`config.mk`:
```
export PLATFORM = ihp-sg13g2
export DESIGN_NAME = uart_tx_scheduler
export DESIGN_NICKNAME = d
export VERILOG_FILES = /design/src/rtl/uart_tx_scheduler_pkg.sv /design/src/rtl/uart_tx_scheduler_rr_arbiter_comb.sv /design/src/rtl/uart_tx_scheduler.sv
export SDC_FILE = /design/constraint.sdc
export NUM_CORES = 1
export LEC_CHECK = 0
export BUFFER_PORTS_ARGS = -buffer_cell sg13g2_buf_2
export CAP_MARGIN = 0
export CORE_MARGIN = 20
export CORE_UTILIZATION = 59
export CTS_BUF_LIST = sg13g2_buf_8
export CTS_CLUSTER_SIZE = 5
export DETAILED_ROUTE_END_ITERATION = 12
export HOLD_SLACK_MARGIN = 0.05
export PLACE_DENSITY = 0.95
export SYNTH_ARGS = -nofsm -noshare
export SYNTH_HDL_FRONTEND = slang
export SYNTH_SLANG_ARGS = --single-unit
```
`constraint.sdc`:
```
create_clock -name clk -period 1.85 [get_ports clk]
set_input_delay 0.185 -clock clk [delete_from_list [all_inputs] [get_ports clk]]
set_output_delay 0.185 -clock clk [all_outputs]
set_load 0.02 [all_outputs]
```
`src/rtl/uart_tx_scheduler_pkg.sv`:
```
// Shared UART scheduler types: FSM state encoding,
// byte width and a clog2 helper for sizing.
package uart_tx_scheduler_pkg;

  localparam int BYTE_W = 8;

  typedef enum logic [1:0] {
    IDLE  = 2'd0,
    START = 2'd1,
    WAIT  = 2'd2,
    GAP   = 2'd3
  } sched_state_e;

  function automatic int clog2(input int v);
    int r;
    r = 0;
    for (int x = v - 1; x > 0; x = x >> 1) begin
      r++;
    end
    return r;
  endfunction

endpackage

```
`src/rtl/uart_tx_scheduler_rr_arbiter_comb.sv`:
```
// Combinational round-robin pick: first set req bit searching from last+1 with wrap.
// Ports: req, last -> gnt (one-hot), gnt_idx, any_req.
module rr_arbiter_comb
  import uart_tx_scheduler_pkg::*;
#(
  parameter int N = 4,
  parameter int W = clog2(N)
) (
  input  logic [N-1:0] req,
  input  logic [W-1:0] last,
  output logic [N-1:0] gnt,
  output logic [W-1:0] gnt_idx,
  output logic         any_req
);

  logic         found;
  logic [W-1:0] cand;

  assign any_req = |req;

  always_comb begin
    gnt     = '0;
    gnt_idx = last;
    found   = 1'b0;
    cand    = '0;
    for (int i = 1; i <= N; i++) begin
      cand = W'((int'(last) + i) % N);
      if (!found && req[cand]) begin
        found        = 1'b1;
        gnt[cand]    = 1'b1;
        gnt_idx      = cand;
      end
    end
  end

endmodule

```
`src/rtl/uart_tx_scheduler.sv`:
```
// Round-robin scheduler sharing one UART transmitter among NUM_REQ producers.
// Ports: clk/rst, req_valid/req_data/req_ready, tx_start/tx_data/tx_done,
// grant_id, busy, err_timeout/err_clr.
module uart_tx_scheduler
  import uart_tx_scheduler_pkg::*;
#(
  parameter int NUM_REQ      = 4,
  parameter int GAP_CYCLES   = 2,
  parameter int DONE_TIMEOUT = 4096
) (
  input  logic                      clk,
  input  logic                      rst,
  input  logic [NUM_REQ-1:0]        req_valid,
  input  logic [8*NUM_REQ-1:0]      req_data,
  output logic [NUM_REQ-1:0]        req_ready,
  output logic                      tx_start,
  output logic [7:0]                tx_data,
  input  logic                      tx_done,
  output logic [clog2(NUM_REQ)-1:0] grant_id,
  output logic                      busy,
  output logic                      err_timeout,
  input  logic                      err_clr
);

  localparam int IW  = clog2(NUM_REQ);
  localparam int TW  = clog2(DONE_TIMEOUT) + 1;
  localparam int GC  = clog2(GAP_CYCLES + 1);
  localparam int GW  = (GC < 1) ? 1 : GC;

  sched_state_e  state_q, state_d;
  logic [TW-1:0] to_q, to_d;
  logic [GW-1:0] gap_q, gap_d;
  logic          err_set;

  logic [NUM_REQ-1:0] gnt;
  logic [IW-1:0]      gidx;
  logic               any_req;

  rr_arbiter_comb #(
    .N (NUM_REQ),
    .W (IW)
  ) u_arb (
    .req     (req_valid),
    .last    (grant_id),
    .gnt     (gnt),
    .gnt_idx (gidx),
    .any_req (any_req)
  );

  // Outputs are masked while rst is high so nothing escapes mid-reset.
  assign req_ready = (state_q == IDLE && !rst) ? gnt : '0;
  assign tx_start  = (state_q == START) && !rst;
  assign busy      = (state_q != IDLE);

  always_comb begin
    state_d = state_q;
    to_d    = to_q;
    gap_d   = gap_q;
    err_set = 1'b0;
    unique case (state_q)
      IDLE: begin
        if (any_req) state_d = START;
      end
      START: begin
        to_d    = '0;
        state_d = WAIT;
      end
      WAIT: begin
        if (tx_done || to_q == TW'(DONE_TIMEOUT - 1)) begin
          // A timeout abandons the byte and exits like a normal done.
          err_set = !tx_done;
          if (GAP_CYCLES == 0) begin
            state_d = IDLE;
          end else begin
            state_d = GAP;
            gap_d   = GW'(GAP_CYCLES);
          end
        end else begin
          to_d = to_q + 1'b1;
        end
      end
      GAP: begin
        gap_d = gap_q - 1'b1;
        if (gap_q <= GW'(1)) state_d = IDLE;
      end
      default: state_d = IDLE;
    endcase
  end

  always_ff @(posedge clk) begin
    if (rst) begin
      state_q     <= IDLE;
      to_q        <= '0;
      gap_q       <= '0;
      tx_data     <= 8'h00;
      grant_id    <= IW'(NUM_REQ - 1);
      err_timeout <= 1'b0;
    end else begin
      state_q <= state_d;
      to_q    <= to_d;
      gap_q   <= gap_d;
      if (state_q == IDLE && any_req) begin
        tx_data  <= req_data[BYTE_W*int'(gidx) +: BYTE_W];
        grant_id <= gidx;
      end
      if (err_set) begin
        err_timeout <= 1'b1;
      end else if (err_clr) begin
        err_timeout <= 1'b0;
      end
    end
  end

endmodule

```
# After elaboration in Yosys (flattened, before gate mapping)
# Index checks and enable logic that the tools add are counted.
# totals
regBits	28
input_bits	40
output_inout_bits	17
elab_cells	98
# op_classes
n_addsub	6
order_cmp	9
eq_ne	8
n_shift	1
n_mux	40
bitwise_logic	3
reduce_logical	25
# ops
op	count
$shiftx A32 B6 Y8	1
$pmux W13 S2	1
$mux W4	5
$mux W2	8
$mux W1	15
$add A13 B1 Y13 const B	1
$eq A13 B12 Y1 const B	1
$mux W13	1
$lt A2 B3 Y1 const B	4
$or A4 B4 Y4	3
$logic_and A1 B1 Y1	10
$bmux W1 S2	4
$demux W1 S2	4
$ge A2 B1 Y1 const B	4
$ne A2 B2 Y1 const B	4
$pmux W2 S4	1
$reduce_bool A2 Y1	4
$logic_not A1 Y1	5
$add A2 B1 Y2 const B	2
$add A2 B2 Y2 const B	2
$eq A2 B2 Y1 const B	2
$pmux W2 S2	1
$reduce_and A2 Y1	2
$reduce_or A4 Y1	1
other kinds (6)	6

# Depth between registers and ports, before layout
# depth
word_depth	14
depth_mapped	8
ltp_nobuf	7

# Hierarchy
# Synthesis repeated with hierarchy kept, for this count alone.
# hier_totals
hier_cells	223
area_unflattened_um2	3361.9
# by_module_without_submodules
module	n_inst	cells_per_inst	area_per_inst_um2	seq_area_each_um2
uart_tx_scheduler	1	192	3078.9	1371.7
rr_arbiter_comb	1	31	283.0	0.0

# Worst setup path after synthesis
# OpenSTA, ideal clock, no wires.
# synth_path
path_type	register to register
start	reg grant_id[1]
end	reg tx_data[1]
setup_ns	0.120
arrival_time_ns	1.105
t_required_ns	1.730
slack_ns	0.625
path_stages_with_launch	9
n_path_buf	3
synth_period_minus_slack_ns	1.225
cell_sequence	dfrbpq_1 buf_2 nand3_1 nand3_1 buf_2 buf_2 mux2_1 a22oi_1 nand2_1
# synth_between
elab_chain_cells	14
word_cells_on_any_way	26
cone_classes	4 x add/sub; 1 x shift; 15 x mux; 6 x reduce/logical
# synth_rtl
item	line	rtl
start: declaration	uart_tx_scheduler.sv:19	output logic [clog2(NUM_REQ)-1:0] grant_id,
start signal: assignment	uart_tx_scheduler.sv:96	grant_id <= IW'(NUM_REQ - 1);
start signal: assignment	uart_tx_scheduler.sv:104	grant_id <= gidx;
$add A2 B1 Y2	uart_tx_scheduler_rr_arbiter_comb.sv:27	cand = W'((int'(last) + i) % N);
$bmux W1 S2	uart_tx_scheduler_rr_arbiter_comb.sv:28	if (!found && req[cand]) begin
$mux W1 (not written as such)	uart_tx_scheduler_rr_arbiter_comb.sv:28	
$mux W1	uart_tx_scheduler_rr_arbiter_comb.sv:28	
$logic_not A1 Y1	uart_tx_scheduler_rr_arbiter_comb.sv:28	
$logic_and A1 B1 Y1	uart_tx_scheduler_rr_arbiter_comb.sv:28	
$mux W1	uart_tx_scheduler_rr_arbiter_comb.sv:28	
$logic_not A1 Y1	uart_tx_scheduler_rr_arbiter_comb.sv:28	
$logic_and A1 B1 Y1	uart_tx_scheduler_rr_arbiter_comb.sv:28	
$mux W1	uart_tx_scheduler_rr_arbiter_comb.sv:28	
$logic_not A1 Y1	uart_tx_scheduler_rr_arbiter_comb.sv:28	
$logic_and A1 B1 Y1	uart_tx_scheduler_rr_arbiter_comb.sv:28	
$mux W2 (*)	uart_tx_scheduler_rr_arbiter_comb.sv:28	
$shiftx A32 B6 Y8 (*)	uart_tx_scheduler.sv:103	tx_data <= req_data[BYTE_W*int'(gidx) +: BYTE_W];
end signal: assignment	uart_tx_scheduler.sv:103	
end: declaration	uart_tx_scheduler.sv:17	output logic [7:0] tx_data,
# Every way passes the cells marked *; elsewhere a longest branch is shown, timed or not. The select of a mux whose other input is x is not followed.
# A chain may end at the register's enable or synchronous reset.

# Final worst setup path
# layout_path
start	reg to_q[1]
end	reg err_timeout
# layout_between
elab_chain_cells	5
word_cells_on_any_way	6
cone_classes	1 x eq/ne; 3 x mux; 2 x reduce/logical
# layout_rtl
item	line	rtl
start: declaration	uart_tx_scheduler.sv:31	logic [TW-1:0] to_q, to_d;
start signal: assignment	uart_tx_scheduler.sv:100	to_q <= to_d;
$eq A13 B12 Y1 (*)	uart_tx_scheduler.sv:69	if (tx_done || to_q == TW'(DONE_TIMEOUT - 1)) begin
$logic_or A1 B1 Y1 (*)	uart_tx_scheduler.sv:69	
$mux W1 (*)	uart_tx_scheduler.sv:69	
$mux W1 (*)	uart_tx_scheduler.sv:60	unique case (state_q)
$mux W1 or $reduce_bool A2 Y1 (tied branches)	-	
end signal: assignment	uart_tx_scheduler.sv:97	err_timeout <= 1'b0;
end signal: assignment	uart_tx_scheduler.sv:107	err_timeout <= 1'b1;
end signal: assignment	uart_tx_scheduler.sv:109	err_timeout <= 1'b0;
end: declaration	uart_tx_scheduler.sv:21	output logic err_timeout,
# Every way passes the cells marked *; elsewhere a longest branch is shown, timed or not.

==> impl_metrics.py <==
metrics = {
    "route": {
        "drt_pass1_iterations": 4,
        "drc": 0,
        "route.detailed.wl_per_inst_um": 21.7,
        "drtIter0Drc": 99,
        "route.metal4.wl_um": 270,
        "totalWireLength_um": 6820,
        "vias": 1789,
        "metal3_wirelength_um": 2350,
        "vias_per_cell": 5.70,
        "wl_metal2_um": 4200,
        "ant_nets": 0,
    },
    "cts": {
        "cts-buffers-inserted": 5,
        "clk_path_buf_depth": 2,
        "cts_tree": "done",
        "cts_hold_buf": 0,
        "insertion_delay_ns": 0.14,
        "cts_sinks": 28,
        "clock-root-buffer": "buf_8",
        "postCtsSetupBuffers": 0,
        "htreeDepth": 2,
        "cts.clk_slew.worst_paths_ns": 0.03,
        "cts_resized": 0,
    },
    "finish": {
        "final_nets": 356,
        "fillers": 254,
        "design_area_um2": 4140,
        "final_core_utilization_pct": 76.9,
        "diodes": 0,
        "drive_above_1_share_pct": 21.3,
        "fin_cells": 314,
        "area_growth_pct": 24.5,
    },
    "synthesis": {
        "ys_seq_area_share_pct": 41.3,
        "syn_inst": 225,
        "synth.distinct_cells": 31,
        "ys_seq_elements": 28,
        "netlist_area_um2": 3320,
        "yosysTopAreaCell": "dfrbpq_1",
        "ys_top_cells_by_area": "dfrbpq_1, mux2_1, nand2_1, o21ai_1, a21oi_1",
        "yosys_warnings": 1,
        "synth_top_cell_area_share_pct": 41.3,
        "syn_avg_cell_area_um2": 14.8,
    },
    "worst_setup_path": {
        "cp_max_fo": 6,
        "slowest_delay_ns": 0.24,
        "r2r-end": "err_timeout",
        "critPathRequiredTime_ns": 1.87,
        "arrival_ns": 1.43,
        "cp_cell_sequence": "and4_1, and4_2, and3_2, nand4_1, nand3b_1, a21oi_1",
        "r2r_cells": 6,
        "critPathSlowestCell": "and4_2",
        "ff2ff_setup_slack_ns": 0.44,
        "start_kind": "flip-flop",
        "endpoint_kind": "flip-flop",
        "rr_startpoint": "to_q[1]",
        "worstSetupPathType": "flip-flop to flip-flop",
    },
    "placed_design": {
        "placed_cell_area_um2": 4020,
        "gpl.final_weighted_congestion": 0.504,
        "hpwl_um": 5520,
        "numPortBuffers": 56,
        "dpl_worst_slack_ns": 0.458,
        "dp_cells": 309,
    },
    "floorplan": {
        "core_um2": 5380,
        "fp.dieW_um": 115,
        "ios": 57,
        "die_area_um2": 13200,
        "die_h_um": 115,
        "rows": 19,
        "nWellTaps": 0,
        "start_util_pct": 61.8,
    },
    "status": {
        "status": "complete, no violations",
    },
    "timing": {
        "final.setup_skew_ns": 0.00262,
        "min_period_over_period_pct": 76.2,
        "hold_viol_final": 0,
        "max_slew_margin_pct": 85.5,
        "fmax_mhz": 710,
        "drv_slew": 0,
        "hold_slack_ns": 0.221,
        "tns_ns": 0,
        "rsz0062_at_grt": "no",
        "tightest_slew_ns": 0.364,
        "layout_min_cycle_time_ns": 1.41,
        "fin_ws_ns": 0.441,
        "setup_viol_count_final": 0,
        "drv_fanout": 0,
    },
    "grt": {
        "grt_first_pass_wirelength_um": 10400,
        "grt_pass1_vias": 1722,
        "grt_usage_pct": 7.13,
        "grt_max_degree": 9,
        "grt_overflow": 0,
        "antenna_found_initial": 0,
    },
    "power": {
        "peakVddDrop_mv": 4.78,
        "leakage_nw": 100,
        "powerDensity_nw_per_um2": 382,
        "fin_total_pwr_mw": 1.58,
    },
    "min_path": {
        "holdPathEnd": "state_q[1]",
        "hold_depth": 2,
        "min_from": "rst",
        "hp-class": "primary input to flip-flop",
    },
    "flow_run": {
        "maxCapViolations": 0,
    },
}
[cells by family (layout without fill, tap and decap cells)]
kind of cell / after synthesis / in the layout / synth area share, %
other: 1 / 28 / 0.218
AO/OA/AOI/OAI: 51 / 51 / 14.8
multiplexers: 22 / 22 / 12.0
flip-flops: 28 / 28 / 41.3
AND/OR/NAND/NOR: 102 / 102 / 27.3
buffers and inverters: 21 / 83 / 4.37
[cell type report]
class / count / area (um2) / area share [%]
Inverter: 12 / 65.3 / 1.58
Timing Repair Buffer: 66 / 581 / 14.0
Clock buffer: 5 / 118 / 2.85
Multi-Input combinational cell: 175 / 1800 / 43.5
Sequential cell: 28 / 1370 / 33.2
Tie cell: 28 / 203 / 4.91
[layout by cell type, fill, tap and decap left out, types with 2 or more instances in the layout]
cell / synthesis / layout
nor2b_1: 6 / 6
dfrbpq_1: 28 / 28
and2_1: 2 / 2
buf_2: 4 / 56
tiehi: 1 / 28
a22oi_1: 9 / 9
nand3_1: 7 / 7
mux2_1: 22 / 22
nand2_1: 28 / 28
o21ai_1: 20 / 20
a21oi_1: 19 / 19
a221oi_1: 2 / 2
buf_1: 4 / 10
or2_1: 5 / 5
and3_1: 3 / 3
nor2_1: 20 / 20
nor3_1: 5 / 5
nand2b_1: 9 / 9
inv_1: 12 / 12
nand4_1: 7 / 7
nand3b_1: 2 / 2
buf_8: 0 / 5
[synth_stat cells, drive strengths merged]
cell type and count:
nand4 7, and4 2, or2 5, and3 4
buf 9, nor2b 6, nand2b 10, o21ai 20
dfrbpq 28, inv 12, or3 1, nand3b 2
a221oi 2, a21o 1, mux2 22, nand3 7
nand2 28, tiehi 1, a21oi 19, and2 3
a22oi 9, nor2 21, nor3 6
[worst max-delay path, delay by kind of cell (launching register included)]
family	cells	cell delay, ns
DFF	1	0.23
AOI/OAI and AO/OA	1	0.08
and+or+nand+nor	5	0.97
[how the worst max path moves through the flow]
stage,from,endpoint,slack (ns),cells past startpoint
after floorplan,grant_id[1],tx_data[1],0.62,8
final,to_q[1],err_timeout,0.44,6
after global placement,grant_id[1],tx_data[1],0.49,8
after global routing,grant_id[1],tx_data[1],0.34,8
after CTS,grant_id[1],tx_data[7],0.44,8
after detailed placement,grant_id[1],tx_data[7],0.46,8
[routing by layer]
metal | part of all wire (%) | global-route usage (%) | vias up
Metal1 | - | - | 960
Metal2 | 62 | 20.7 | 770
Metal3 | 34 | 9.27 | 59
Metal4 | 4.0 | 0 | 0
Metal5 | 0 | 0 | -
[state kept, by name, indices dropped and copies added, names as in the netlist]
register	flops
gap_q	2
tx_data	8
err_timeout	1
to_q	13
state_q	2
grant_id	2
[power by group]
part | total (mW) | switching [mW] | internal, mW
Combinational | 0.334 | 0.179 | 0.155
Sequential | 0.907 | 0.0228 | 0.884
Clock | 0.339 | 0.139 | 0.200
Power figures use the tool's default switching activity.
